`src/rtl/vend_sequencer.sv`:
```
// vend_sequencer: vending transaction controller. Accumulates coin credit,
// checks a selection against its price, runs the dispenser req/ack handshake
// and pays out change as 5-jiao pulses spaced CHG_GAP cycles apart.
// Optional feature macro: VEND_AUTO_REFUND_EN (refund after IDLE_TIMEOUT
// quiet cycles while holding credit).
module vend_sequencer #(
   parameter int PRICE0       = 25,
   parameter int PRICE1       = 30,
   parameter int PRICE2       = 15,
   parameter int PRICE3       = 50,
   parameter int MAX_CREDIT   = 95,
   parameter int CHG_GAP      = 50_000_000,
   parameter int IDLE_TIMEOUT = 1_500_000_000
) (
   input  logic       clk,
   input  logic       rst,
   input  logic       coin5,
   input  logic       coin10,
   input  logic       sel_valid,
   input  logic [1:0] sel_id,
   input  logic       cancel,
   input  logic       disp_ack,
   output logic       disp_req,
   output logic [1:0] disp_id,
   output logic       chg_pulse,
   output logic       coin_reject,
   output logic       no_funds,
   output logic       vend_ok,
   output logic [7:0] credit,
   output logic       busy
);

   // Reject nonsensical parameter sets at elaboration.
   if (CHG_GAP < 2 || IDLE_TIMEOUT < 2 || MAX_CREDIT > 255 || (MAX_CREDIT % 5) != 0 ||
       (PRICE0 % 5) != 0 || (PRICE1 % 5) != 0 || (PRICE2 % 5) != 0 || (PRICE3 % 5) != 0 ||
       PRICE0 > MAX_CREDIT || PRICE1 > MAX_CREDIT || PRICE2 > MAX_CREDIT ||
       PRICE3 > MAX_CREDIT) begin : g_param_check
      $error("vend_sequencer: illegal parameter set");
   end

   typedef enum logic [1:0] {S_IDLE, S_CREDIT, S_DISPENSE, S_CHANGE} state_t;

   localparam logic [7:0]  P0       = 8'(PRICE0);
   localparam logic [7:0]  P1       = 8'(PRICE1);
   localparam logic [7:0]  P2       = 8'(PRICE2);
   localparam logic [7:0]  P3       = 8'(PRICE3);
   localparam logic [8:0]  MAX9     = 9'(MAX_CREDIT);
   localparam logic [31:0] CHG_LAST = 32'(CHG_GAP - 1);

   state_t      state, state_nxt;
   logic [7:0]  credit_nxt;
   logic [1:0]  disp_id_nxt;
   logic        disp_req_nxt, chg_nxt, rej_nxt, nf_nxt, ok_nxt, busy_nxt;
   logic [31:0] gap_cnt, gap_nxt;
   logic [7:0]  price;
   logic [8:0]  sum;
   logic        coin_any;

`ifdef VEND_AUTO_REFUND_EN
   localparam logic [31:0] IDLE_LAST = 32'(IDLE_TIMEOUT - 1);
   logic [31:0] idle_cnt, idle_nxt;
`endif

   // Credit after this cycle's coins, one bit wider so overflow is visible.
   assign coin_any = coin5 | coin10;
   assign sum      = {1'b0, credit} + (coin5 ? 9'd5 : 9'd0) + (coin10 ? 9'd10 : 9'd0);

   // Price lookup for the requested product.
   always_comb begin
      price = P0;
      case (sel_id)
         2'd0:    price = P0;
         2'd1:    price = P1;
         2'd2:    price = P2;
         default: price = P3;
      endcase
   end

   // Next-state and next-output decode; pulses default low every cycle.
   always_comb begin
      state_nxt    = state;
      credit_nxt   = credit;
      disp_id_nxt  = disp_id;
      disp_req_nxt = disp_req;
      chg_nxt      = 1'b0;
      rej_nxt      = 1'b0;
      nf_nxt       = 1'b0;
      ok_nxt       = 1'b0;
      gap_nxt      = gap_cnt;
`ifdef VEND_AUTO_REFUND_EN
      idle_nxt     = '0;
`endif
      case (state)
         S_IDLE, S_CREDIT: begin
            // cancel beats selection beats coins; coins lose to either
            if (cancel) begin
               rej_nxt = coin_any;
               if (state == S_CREDIT) begin
                  state_nxt = S_CHANGE;
                  gap_nxt   = '0;
               end
            end else if (sel_valid) begin
               rej_nxt = coin_any;
               if (state == S_CREDIT && credit >= price) begin
                  credit_nxt   = credit - price;
                  disp_id_nxt  = sel_id;
                  disp_req_nxt = 1'b1;
                  state_nxt    = S_DISPENSE;
               end else begin
                  nf_nxt = 1'b1;
               end
            end else if (coin_any) begin
               if (sum <= MAX9) begin
                  credit_nxt = sum[7:0];
                  state_nxt  = S_CREDIT;
               end else begin
                  rej_nxt = 1'b1;
               end
            end
`ifdef VEND_AUTO_REFUND_EN
            else if (state == S_CREDIT) begin
               if (idle_cnt == IDLE_LAST) begin
                  state_nxt = S_CHANGE;
                  gap_nxt   = '0;
               end else begin
                  idle_nxt = idle_cnt + 32'd1;
               end
            end
`endif
         end
         S_DISPENSE: begin
            rej_nxt = coin_any;
            if (disp_ack) begin
               disp_req_nxt = 1'b0;
               ok_nxt       = 1'b1;
               gap_nxt      = '0;
               state_nxt    = (credit != 8'd0) ? S_CHANGE : S_IDLE;
            end
         end
         default: begin // S_CHANGE
            rej_nxt = coin_any;
            if (gap_cnt == CHG_LAST) begin
               chg_nxt    = 1'b1;
               credit_nxt = credit - 8'd5;
               gap_nxt    = '0;
               if (credit == 8'd5) state_nxt = S_IDLE;
            end else begin
               gap_nxt = gap_cnt + 32'd1;
            end
         end
      endcase
      busy_nxt = (state_nxt == S_DISPENSE) || (state_nxt == S_CHANGE);
   end

   // State and registered outputs; reset discards any transaction in flight.
   always_ff @(posedge clk) begin
      if (rst) begin
         state       <= S_IDLE;
         credit      <= '0;
         disp_id     <= '0;
         disp_req    <= 1'b0;
         chg_pulse   <= 1'b0;
         coin_reject <= 1'b0;
         no_funds    <= 1'b0;
         vend_ok     <= 1'b0;
         busy        <= 1'b0;
         gap_cnt     <= '0;
      end else begin
         state       <= state_nxt;
         credit      <= credit_nxt;
         disp_id     <= disp_id_nxt;
         disp_req    <= disp_req_nxt;
         chg_pulse   <= chg_nxt;
         coin_reject <= rej_nxt;
         no_funds    <= nf_nxt;
         vend_ok     <= ok_nxt;
         busy        <= busy_nxt;
         gap_cnt     <= gap_nxt;
      end
   end

`ifdef VEND_AUTO_REFUND_EN
   // Inactivity counter; only advances while holding credit.
   always_ff @(posedge clk) begin
      if (rst) idle_cnt <= '0;
      else     idle_cnt <= idle_nxt;
   end
`endif

endmodule
```
`config.mk`:
```
export PLATFORM = asap7
export DESIGN_NAME = vend_sequencer
export DESIGN_NICKNAME = d
export VERILOG_FILES = /design/src/rtl/vend_sequencer.sv
export SDC_FILE = /design/constraint.sdc
export NUM_CORES = 1
export LEC_CHECK = 0
export ABC_AREA = 1
export BUFFER_PORTS_ARGS = -buffer_cell BUFx2_ASAP7_75t_R
export CAP_MARGIN = 40
export CORE_MARGIN = 3
export CORE_UTILIZATION = 61
export CORNER = BC
export CTS_CLUSTER_SIZE = 12
export DETAILED_ROUTE_END_ITERATION = 8
export GPL_TIMING_DRIVEN = 1
export PLACE_DENSITY = 0.82
export SYNTH_ARGS = -nofsm -noshare
export SYNTH_HDL_FRONTEND = slang
export SYNTH_SLANG_ARGS = --single-unit
```
`constraint.sdc`:
```
# times in ps, capacitances in fF
create_clock -name clk -period 260 [get_ports clk]
set_input_delay 13 -clock clk [delete_from_list [all_inputs] [get_ports clk]]
set_output_delay 13 -clock clk [all_outputs]
set_load 1 [all_outputs]
```
# --- Word level (Yosys, flattened, before mapping) ---
# Index checks and enable logic that the tools add are counted.
totals:
  ff_bits: 50
  in_bits: 9
  out_inout_bits: 16
classes:
  add_sub_neg: 5
  order_cmp: 2
  eq_ne: 17
  muxes: 39
  bitwise_logic: 5
  reduce_logical: 15
op_table:
  columns: ["op", "n"]
  rows:
  - ["$mux 32", 4]
  - ["$pmux 32 s2", 1]
  - ["$mux 8", 6]
  - ["$add 32x1->32 const B", 1]
  - ["$eq 32x26->1 const B", 1]
  - ["$mux 2", 10]
  - ["$pmux 6 s3", 1]
  - ["$pmux 8 s2", 1]
  - ["$mux 1", 12]
  - ["$ne 2x2->1 const B", 6]
  - ["$add 8x3->9", 1]
  - ["$add 9x4->9", 1]
  - ["$le 9x7->1 const B", 1]
  - ["$ne 3x3->1 const B", 3]
  - ["$eq 2x2->1 const B", 4]
  - ["$eq 8x3->1 const B", 1]
  - ["$ge 8x8->1", 1]
  - ["$reduce_bool 8->1", 1]
  - ["$reduce_or 4->1", 2]
  - ["$sub 8x3->8 const B", 1]
  - ["$sub 8x8->8", 1]
  - ["$reduce_and 6->1", 1]
  - ["$reduce_and 5->1", 1]
  - ["$eq 2x1->1 const B", 2]
  - ["other kinds (13)", 19]

# --- Depth between registers and ports, before layout ---
# Gate-level depths: netlist of run 1.
logic_depth:
  depth_word: 11
  mapped_depth: 13
  mapped_depth_nobuf: 13

# --- Worst setup path before layout of run 1 ---
# OpenSTA, ideal clock, no wires.
synth_path:
  kind: "reg-to-reg"
  from: "reg credit[1]"
  to: "reg credit[4]"
  arrival_time_ps: 236.4
  t_required_ps: 244.9
  slack_ps: 8.4
  stages_incl_launch_ff: 14
  n_path_buf: 2
  synth_period_minus_slack_ps: 251.6
  path_cell_list: "DFFHQNx1 > BUFx2 > INVx2 > FAx1 > INVx1 > NAND2x1 > AOI21x1 > AOI21x1 > OAI21x1 > OAI21x1 > NAND2x2 > BUFx6f > AO21x2 > NOR2x2"
synth_between:
  elab_chain_len: 7
  elab_cells_between_ends: 17
  cone_classes: "4 x add/sub; 2 x order compare; 2 x eq/ne; 7 x mux; 2 x reduce/logical"
synth_lines:
  columns: ["item", "line_no", "rtl"]
  rows:
  - ["start, declared", "29", "output logic [7:0] credit,"]
  - ["start signal, assigned", "170", "credit <= credit_nxt;"]
  - ["branches (longest 7 deep; another with $add 8x3->9)", null, null]
# Several ways; the timed one is not identified. The select of a mux whose other input is x is not followed.
# A chain may end at the register's enable or synchronous reset.

# --- Worst setup path in the final report of run 1 ---
layout_path:
  from: "reg credit[0]"
  to: "reg credit[4]"
# Same word-level chain as after synthesis.

==> impl_metrics.env, run 1 <==
export IMPL_path_cells="NOR2x1 > FAx1 > INVx1 > NAND2x1 > AOI21x1 > AOI21x1 > OAI21x1 > OAI21x1 > NAND2x2 > AO21x2 > NOR2x2"
export IMPL_syn_num_nets=471
export IMPL_p_leak_nw=34.9
export IMPL_layout_commonest_cell="INVx1"
export IMPL_cp_slowest_cell="DFFHQNx1"
export IMPL_use_m4=0.0198
export IMPL_die_area_um2=232
export IMPL_cap_violations=0
export IMPL_combPwrFrac=0.533
export IMPL_layout_common_cells="INVx1 (67), NAND2x1 (56), NOR2x1 (53)"
export IMPL_cts_resized_gates=0
export IMPL_dpl_cell_count=544
export IMPL_port_buffers=24
export IMPL_place_congestion=0.574
export IMPL_grt_max_degree=19
export IMPL_cp_slowest_stage_delay_ps=48
export IMPL_yosys_warnings=1
export IMPL_via_per_inst=6.60
export IMPL_drt_total_wl_um=976
export IMPL_track_usage=0.0517
export IMPL_finalSetupViolCount=0
export IMPL_hpwlAfterDp_um=798
export IMPL_fin_cells=559
export IMPL_ctsHtreeMaxLevel=2
export IMPL_synth_cell_area_um2=52.2
export IMPL_cts_tree="built"
export IMPL_wl_per_cell_um=1.75
export IMPL_grt_pass1_wl_mm=1.61
export IMPL_clkSlewWorstSetupHoldPaths_ps=40
export IMPL_largest_register_ffs=32
export IMPL_switchingPower_mw=0.481
export IMPL_top_regs="gap_cnt (32), credit (8), disp_id (2)"
export IMPL_regMostFlops="gap_cnt"
export IMPL_fp_dieH_um=15.2
export IMPL_via_count=3689
export IMPL_ys_seq_area_frac=0.274
export IMPL_clk_latency_ps=46
export IMPL_rows=33
export IMPL_post_route_min_period_ps=247
export IMPL_core_area_um2=81.8
export IMPL_worstSetupStartpointType="flip-flop"
export IMPL_antenna_cells=0
export IMPL_seqPwrFrac=0.326
export IMPL_clock_skew_ps=5.53
export IMPL_drt_iter0_markers=82
export IMPL_use_m2=0.124
export IMPL_cts_setup_buffers=0
export IMPL_slew_violations=0
export IMPL_ios=25
export IMPL_final_layout_size_suffix_gt1_frac=0.272
export IMPL_hold_violations=0
export IMPL_avgSynthCellArea_um2=0.113
export IMPL_crit_fanout=11
export IMPL_rrSetupSlack_ps=13
export IMPL_grt_pass1_vias=3467
export IMPL_postCtsHoldBufs=7
export IMPL_clock_fmax_mhz=4040
export IMPL_finalNetCount=503
export IMPL_dr_pass1_iters=4
export IMPL_hp_class="primary input to flip-flop"
export IMPL_synth_top_area_frac=0.274
export IMPL_die_x_um=15.2
export IMPL_postRouteAntennaNets=0
export IMPL_outcome="finished clean"
export IMPL_switching_share=0.445
export IMPL_grt_most_used_layer="M2"
export IMPL_drc_errors=0
export IMPL_initial_core_util=0.638
export IMPL_numCtsBuffers=5
export IMPL_synth_seq_cells=49
export IMPL_tns_ps=0
export IMPL_overflow=0
export IMPL_yosysTopAreaCell="DFFHQNx1"
export IMPL_p_int_mw=0.601
export IMPL_cts_buffer_depth=2
export IMPL_ir_drop_uv=4730
export IMPL_crit_arrival_ps=283
export IMPL_clock_sinks=49
export IMPL_rsz0062_at_grt="false"
export IMPL_synth_cell_type_count=36
export IMPL_fin_crit_sh=0.951
export IMPL_cts_root_buf="BUFx2"
export IMPL_relSlewSlack=0.782
export IMPL_cp_end_kind="flip-flop"
export IMPL_syn_inst=460
export IMPL_p_clk_frac=0.142
export IMPL_crit_type="flip-flop to flip-flop"
export IMPL_cellPowerDensity_nw_per_um2=19200
export IMPL_synth_area_leaders="DFFHQNx1 (27%), NAND2x1 (9.4%), NOR2x1 (8.9%)"
export IMPL_tightest_slew_ps=69.7
export IMPL_cp_required_ps=296
export IMPL_area_delta_synth_final_pct=8.19
export IMPL_grtUsagem3=0.0967
==> worst max-delay path, delay by kind of cell, from the launching register on <==
kind	cells	cell delay, ps
flip-flops	1	48
buffers and inverters	1	14
AND/OR/NAND/NOR	4	61
adder cells (fa/ha/maj)	1	18
AO/OA/AOI/OAI	5	92
==> per-layer routing <==
layer | wire length, µm | up-vias
M7 | 0 | -
M2 | 401 | 1974
M1 | - | 1531
M5 | 19 | 0
M3 | 454 | 163
M6 | 0 | 0
M4 | 100 | 21
==> cells in the mapped netlist <==
library cell / n
INVx1: 67
AND3x1: 25
BUFx4f: 2
AOI211x1: 3
AND4x1: 5
FAx1: 2
NOR2x1: 53
NAND3x1: 5
BUFx6f: 4
NOR2x2: 5
AOI22x1: 1
OA211x2: 8
NAND2x1: 56
INVx4: 1
NAND2x2: 3
INVx2: 10
AO21x2: 3
AO32x1: 3
AND2x2: 23
OA22x2: 1
OR4x1: 8
DFFHQNx1: 49
BUFx3: 2
OA21x2: 14
XOR2x1: 2
OAI22x1: 1
BUFx2: 12
MAJx2: 1
XOR2x2: 8
OR2x2: 1
XNOR2x2: 3
OAI21x1: 26
NOR3x1: 2
AO21x1: 23
AO221x1: 1
AOI21x1: 27
==> final cells by class <==
class	instances	area, µm²
fill	440	25.4
clock inverter	3	0.365
sequential	49	14.3
tap	66	1.92
clock buffer	5	0.365
inverter	78	3.60
timing repair buffer	45	3.48
multi-input combinational	313	32.4
==> power groups by stage <==
| stage | clock network [mW] | logic [mW] | registers, mW |
|---|---|---|---|
| floorplan | 0 | 0.522 | 0.344 |
| global placement | 0 | 0.569 | 0.363 |
| detailed placement | 0 | 0.574 | 0.363 |
| CTS | 0.155 | 0.577 | 0.352 |
| global route | 0.162 | 0.606 | 0.355 |
| finish | 0.154 | 0.576 | 0.352 |
==> cells by family (layout without fill, tap and decap cells) <==
kind of cell	Yosys count	count (layout)	synth area share
AND/OR/NAND/NOR	186	186	0.334
AO/OA/AOI/OAI	111	111	0.236
buffers and inverters	98	131	0.105
flip-flops	49	49	0.274
XOR/XNOR	13	13	0.0405
adder cells (fa/ha/maj)	3	3	0.0103
==> path summary, 6_finish.rpt <==
path	from	end	depth (start not counted)
worst min-delay path	sel_id[1]	disp_id[1]$_SDFFE_PP0P_	3
worst max-delay path	credit[0]$_SDFFE_PP0P_	credit[4]$_SDFFE_PP0P_	11
worst max register to register	credit[0]$_SDFFE_PP0P_	credit[4]$_SDFFE_PP0P_	11
worst min register to register	gap_cnt[22]$_SDFFE_PP0P_	gap_cnt[22]$_SDFFE_PP0P_	1
==> metrics by stage <==
step                hold slack, ps   util  setup WS (ps)  total power, mW  cell area, µm²
global placement              38.0  0.675           21.3            0.932            55.2
detailed placement            38.3  0.675           17.5            0.937            55.2
CTS                           2.25  0.690           15.6             1.08            56.4
floorplan                     17.9      -           8.45            0.866            52.2
finish                        2.17  0.690           12.7             1.08            56.4
global route                0.0165  0.690           3.67             1.12            56.4
Power figures use the tool's default switching activity.
==> inputs of run 2 (changes only) <==
CORE_ASPECT_RATIO = 0.5   (was unset)
CORE_UTILIZATION = 63   (was 61)
CTS_BUF_LIST = BUFx2_ASAP7_75t_R   (was unset)
PLACE_DENSITY = 0.84   (was 0.82)
==> run 2 against run 1 <==
  * Global-route usage down 0.48 points
  * Clock-buffer cell count unchanged
  * Setup slack better by 3.2 ps
  * Largest cell class unchanged
  * Final area down 1.7%
  * Power down 3.1%
  * Fmax up 1.3%
  * Highest routed layer unchanged
  * Sequential cell count unchanged
  * Sequential power about the same
  * Clock power down 17%
==> impl_metrics.env, run 2 (synthesized netlist as in run 1, its figures left out) <==
export IMPL_power_total_mw=1.05
export IMPL_cp_slowest_cell="DFFHQNx1"
export IMPL_dr_pass1_iters=4
export IMPL_clock_sinks=49
export IMPL_wl_per_cell_um=1.69
export IMPL_cp_required_ps=294
export IMPL_finalNetCount=501
export IMPL_cts_buffer_depth=2
export IMPL_port_buffers=24
export IMPL_clock_skew_ps=4.37
export IMPL_outcome="finished clean"
export IMPL_cts_tree="built"
export IMPL_r2r_cells=11
export IMPL_fp_dieH_um=12.4
export IMPL_hp_class="primary input to flip-flop"
export IMPL_dpl_cell_count=521
export IMPL_place_congestion=0.540
export IMPL_cp_slowest_stage_delay_ps=46
export IMPL_track_usage=0.0469
export IMPL_finalSetupViolCount=0
export IMPL_hp_start="cancel"
export IMPL_grt_pass1_wl_mm=1.50
export IMPL_fin_ws_ps=15.9
export IMPL_numCtsBuffers=5
export IMPL_crit_family="compound AO/OA/AOI/OAI gates"
export IMPL_post_route_min_period_ps=244
export IMPL_cap_violations=0
export IMPL_path_cells="NOR2x1 > FAx1 > INVx1 > NAND2x1 > AOI21x1 > AOI21x1 > OAI21x1 > OAI21x1 > NAND2x2 > AO21x2 > NOR2x2"
export IMPL_relSlewSlack=0.800
export IMPL_clock_fmax_mhz=4100
export IMPL_hold_violations=0
export IMPL_rows=22
export IMPL_timing_rr_end="credit[4]$_SDFFE_PP0P_"
export IMPL_hpwlAfterDp_um=732
export IMPL_grt_max_degree=16
export IMPL_ios=25
export IMPL_r2r_start="credit[0]$_SDFFE_PP0P_"
export IMPL_cp_end_kind="flip-flop"
export IMPL_overflow=0
export IMPL_fin_cells=535
export IMPL_switching_share=0.437
export IMPL_crit_type="flip-flop to flip-flop"
export IMPL_final_layout_size_suffix_gt1_frac=0.269
export IMPL_layout_commonest_cell="INVx1"
export IMPL_p_int_mw=0.590
export IMPL_top_regs="gap_cnt (32), credit (8), disp_id (2)"
export IMPL_p_clk_frac=0.122
export IMPL_core_area_um2=76.0
export IMPL_die_x_um=18.9
export IMPL_worstSetupStartpointType="flip-flop"
export IMPL_clk_latency_ps=43
export IMPL_combPwrFrac=0.542
export IMPL_tns_ps=0
export IMPL_tightest_slew_ps=63.9
export IMPL_holdPathStages=4
export IMPL_crit_fanout=11
export IMPL_clkSlewWorstSetupHoldPaths_ps=34
export IMPL_grt_pass1_vias=3321
export IMPL_seqPwrFrac=0.336
export IMPL_pre_cts_ws_ps=15.2
export IMPL_initial_core_util=0.686
export IMPL_ctsHtreeMaxLevel=2
export IMPL_largest_register_ffs=32
export IMPL_switchingPower_mw=0.458
export IMPL_rsz0062_at_grt="false"
export IMPL_hold_end="no_funds$_SDFF_PP0_"
export IMPL_area_delta_synth_final_pct=6.34
export IMPL_postRouteAntennaNets=0
export IMPL_cts_root_buf="BUFx2"
export IMPL_antenna_cells=0
export IMPL_cts_resized_gates=0
export IMPL_path_buf_inv=1
export IMPL_p_leak_nw=34.6
export IMPL_drt_iter0_markers=97
export IMPL_slew_violations=0
export IMPL_cellPowerDensity_nw_per_um2=18900
export IMPL_crit_arrival_ps=278
export IMPL_ir_drop_uv=6980
export IMPL_layout_common_cells="INVx1 (67), NAND2x1 (56), NOR2x1 (53)"
export IMPL_via_per_inst=6.88
export IMPL_fin_crit_sh=0.939
export IMPL_regMostFlops="gap_cnt"
export IMPL_die_area_um2=235
export IMPL_via_count=3681
export IMPL_rrSetupSlack_ps=16
export IMPL_drc_errors=0
export IMPL_drt_total_wl_um=903
run 2: what timing repair did:
action,4_1_cts,5_1_grt
endpoints found under the hold margin,9,0
setup buffers,0,0
hold buffers,6,0
setup endpoints to repair,0,0
run 2: cell type report:
| class | instances | area [µm²] |
|---|---|---|
| multi-input combinational | 313 | 32.4 |
| timing repair buffer | 43 | 3.32 |
| tap | 44 | 1.28 |
| clock inverter | 3 | 0.204 |
| clock buffer | 5 | 0.365 |
| inverter | 78 | 3.60 |
| fill | 415 | 20.5 |
| sequential | 49 | 14.3 |
run 2: worst max path at each step:
stage,startpoint,to,depth (start not counted)
after global placement,coin5,credit[3]$_SDFFE_PP0P_,13
after global routing,gap_cnt[1]$_SDFFE_PP0P_,gap_cnt[22]$_SDFFE_PP0P_,10
final,credit[0]$_SDFFE_PP0P_,credit[4]$_SDFFE_PP0P_,11
after detailed placement,coin5,credit[4]$_SDFFE_PP0P_,13
after CTS,credit[0]$_SDFFE_PP0P_,credit[4]$_SDFFE_PP0P_,11
after floorplan,credit[1]$_SDFFE_PP0P_,credit[4]$_SDFFE_PP0P_,13
run 2: routing by layer:
| layer | wire [µm] | GRT usage | part of all wire | up-vias |
|---|---|---|---|---|
| M6 | 0 | 0 | 0 | 0 |
| M7 | 0 | 0 | 0 | - |
| M4 | 75 | 0.0162 | 0.083 | 27 |
| M5 | 26 | 0.0126 | 0.029 | 0 |
| M3 | 433 | 0.0950 | 0.48 | 146 |
| M2 | 369 | 0.102 | 0.41 | 1982 |
| M1 | - | - | - | 1526 |
run 2: metrics by stage:
step / util / cell area (µm²) / hold slack [ps]
final: 0.730 / 55.5 / 2.52
after global placement: 0.717 / 54.5 / 38.3
after detailed placement: 0.717 / 54.5 / 38.2
after floorplan: - / 52.2 / 17.9
after global routing: 0.730 / 55.5 / 0.946
after CTS: 0.730 / 55.5 / 1.45
run 2: worst min-delay path: stages:
cell and delay [ps]:
BUFx2 10, BUFx2 16, INVx1 8, AND3x1 12
run 2: power groups by stage:
stage,combinational (mW),sequential [mW],clock [mW]
final,0.568,0.352,0.128
after global routing,0.594,0.354,0.138
after CTS,0.570,0.352,0.129
after detailed placement,0.567,0.363,0
after global placement,0.565,0.363,0
after floorplan,0.522,0.344,0
==> inputs of run 3 (changes only) <==
CTS_CLUSTER_SIZE = 28   (was 12)
SETUP_SLACK_MARGIN = 30.0   (was unset)
TNS_END_PERCENT = 10   (was unset)
==> run 3 against run 2 <==
  * Non-clock buffer count rose by 20
  * Clock power rose by 5%
  * Core utilization rose by 3.0 points
  * Final cell count rose by 3.9%
  * Global-route usage rose by 0.27 points
  * Final area rose by 4.0%
  * Combinational power rose by 8.5%
  * Via count rose by 3.9%
  * Sequential cell count did not move
  * Sequential power barely moved
  * Critical path type unchanged
  * Largest power group unchanged
==> impl_metrics.env, run 3 (synthesized netlist as in run 1, its figures left out) <==
export IMPL_layout_common_cells="INVx1 (66), NAND2x1 (56), NOR2x1 (52)"
export IMPL_tns_ps=0
export IMPL_rows=22
export IMPL_largest_register_ffs=32
export IMPL_layout_commonest_cell="INVx1"
export IMPL_finalNetCount=522
export IMPL_hp_start="rst"
export IMPL_fill_cells=420
export IMPL_worstSetupStartpointType="flip-flop"
export IMPL_cp_slowest_cell="DFFHQNx2"
export IMPL_cp_end_kind="flip-flop"
export IMPL_initial_core_util=0.686
export IMPL_path_buf_inv=1
export IMPL_fin_crit_sh=0.900
export IMPL_via_per_inst=6.88
export IMPL_p_leak_nw=37.5
export IMPL_grt_max_degree=16
export IMPL_holdWs_ps=2.01
export IMPL_path_cells="BUFx6f > OAI21x1 > NAND2x1 > NOR2x2 > NAND2x1 > OAI21x1 > OAI21x1 > AOI21x1 > NAND2x2 > NOR2x1 > NOR2x2"
export IMPL_clkSlewWorstSetupHoldPaths_ps=32
export IMPL_port_buffers=24
export IMPL_dpl_cell_count=523
export IMPL_cts_root_buf="BUFx2"
export IMPL_top_regs="gap_cnt (32), credit (8), disp_id (2)"
export IMPL_crit_arrival_ps=268
export IMPL_clock_sinks=49
export IMPL_ctsHtreeMaxLevel=2
export IMPL_core_area_um2=76.0
export IMPL_drt_iter0_markers=116
export IMPL_slew_violations=0
export IMPL_grt_pass1_wl_mm=1.58
export IMPL_hp_class="primary input to flip-flop"
export IMPL_crit_family="simple AND/OR/NAND/NOR gates"
export IMPL_post_route_min_period_ps=234
export IMPL_die_x_um=18.9
export IMPL_overflow=0
export IMPL_cap_violations=0
export IMPL_cp_required_ps=294
export IMPL_antenna_cells=0
export IMPL_via_count=3826
export IMPL_pre_cts_ws_ps=18.5
export IMPL_finalSetupViolCount=0
export IMPL_rsz0062_at_grt="true"
export IMPL_fp_dieH_um=12.4
export IMPL_cts_buffer_depth=2
export IMPL_critPathLaunch="credit[4]$_SDFFE_PP0P_"
export IMPL_ios=25
export IMPL_cellPowerDensity_nw_per_um2=19100
export IMPL_hold_violations=0
export IMPL_ir_drop_uv=7490
export IMPL_highest_signal_layer="M5"
export IMPL_area_delta_synth_final_pct=10.6
export IMPL_r2r_start="credit[4]$_SDFFE_PP0P_"
export IMPL_final_layout_size_suffix_gt1_frac=0.309
export IMPL_regMostFlops="gap_cnt"
export IMPL_drt_total_wl_um=972
export IMPL_wl_per_cell_um=1.75
export IMPL_outcome="finished clean"
export IMPL_grt_pass1_vias=3458
export IMPL_dr_pass1_iters=3
export IMPL_track_usage=0.0497
export IMPL_crit_type="flip-flop to flip-flop"
export IMPL_clock_skew_ps=4.83
export IMPL_fin_cells=556
export IMPL_fin_ws_ps=26.1
export IMPL_numCtsBuffers=5
export IMPL_clk_latency_ps=44
export IMPL_cp_slowest_stage_delay_ps=55
export IMPL_wirelength_m2_um=371
export IMPL_power_total_mw=1.10
export IMPL_postRouteAntennaNets=0
export IMPL_hpwlAfterDp_um=752
export IMPL_place_congestion=0.535
export IMPL_crit_fanout=6
export IMPL_m3_length_um=488
export IMPL_cts_tree="built"
export IMPL_clock_fmax_mhz=4280
export IMPL_drc_errors=0
export IMPL_cpMostUsedCell="OAI21x1"
export IMPL_tightest_slew_ps=61.5
export IMPL_relSlewSlack=0.808
export IMPL_die_area_um2=235
export IMPL_wl_m4_um=89
## run 3: changes by cell type in the layout (fill, tap and decap cells not counted), sizes merged
cell / delta
BUF: +21
INV: -1
NAND2: +1
## run 3: layout make-up
type / count / area (µm²) / share of cell area
Multi-Input combinational cell: 314 / 32.6 / 0.565
Clock buffer: 6 / 0.437 / 0.00758
Tap cell: 44 / 1.28 / 0.0222
Sequential cell: 49 / 14.3 / 0.248
Clock inverter: 2 / 0.175 / 0.00303
Inverter: 78 / 3.66 / 0.0634
Timing Repair Buffer: 63 / 5.22 / 0.0904
## run 3: what timing repair did
item,in CTS,in global routing
hold buffers,6,0
endpoints found under the hold margin,9,0
setup buffers,7,11
resized for setup,2,4
endpoints found under the setup margin,9,21
pin swaps,3,14
gates cloned,1,0
## run 3: metrics by stage
| stage | utilization | instance area [µm²] |
|---|---|---|
| after detailed placement | 0.720 | 54.7 |
| final | 0.759 | 57.7 |
| after floorplan | - | 52.4 |
| after global placement | 0.720 | 54.7 |
| after global routing | 0.759 | 57.7 |
| after CTS | 0.745 | 56.6 |
## run 3: report_power, final
part           total (mW)  leakage (nW)  switching, mW  internal (mW)
Clock               0.134         0.391         0.0971         0.0366
Sequential          0.353          8.18         0.0307          0.323
Combinational       0.616          28.9          0.348          0.267
Total                1.10          37.5          0.476          0.627
## run 3: routing by layer
layer / vias to the layer above / track usage
M1: 1571 / -
M5: 0 / 0.0123
M3: 171 / 0.103
M4: 22 / 0.0162
M6: 0 / 0
M2: 2062 / 0.107
M7: - / 0
## run 3: worst min-delay path: stages
cell and delay [ps]:
BUFx2 10, BUFx2 25, AOI21x1 9
## run 3: worst paths after layout
check / to / slack (ps) / cells past startpoint
setup reg to reg: credit[3]$_SDFFE_PP0P_ / 26 / 11
setup / recovery: credit[3]$_SDFFE_PP0P_ / 26 / 11
hold reg to reg: gap_cnt[28]$_SDFFE_PP0P_ / 40 / 1
hold / removal: disp_req$_SDFFE_PP0P_ / 2 / 3
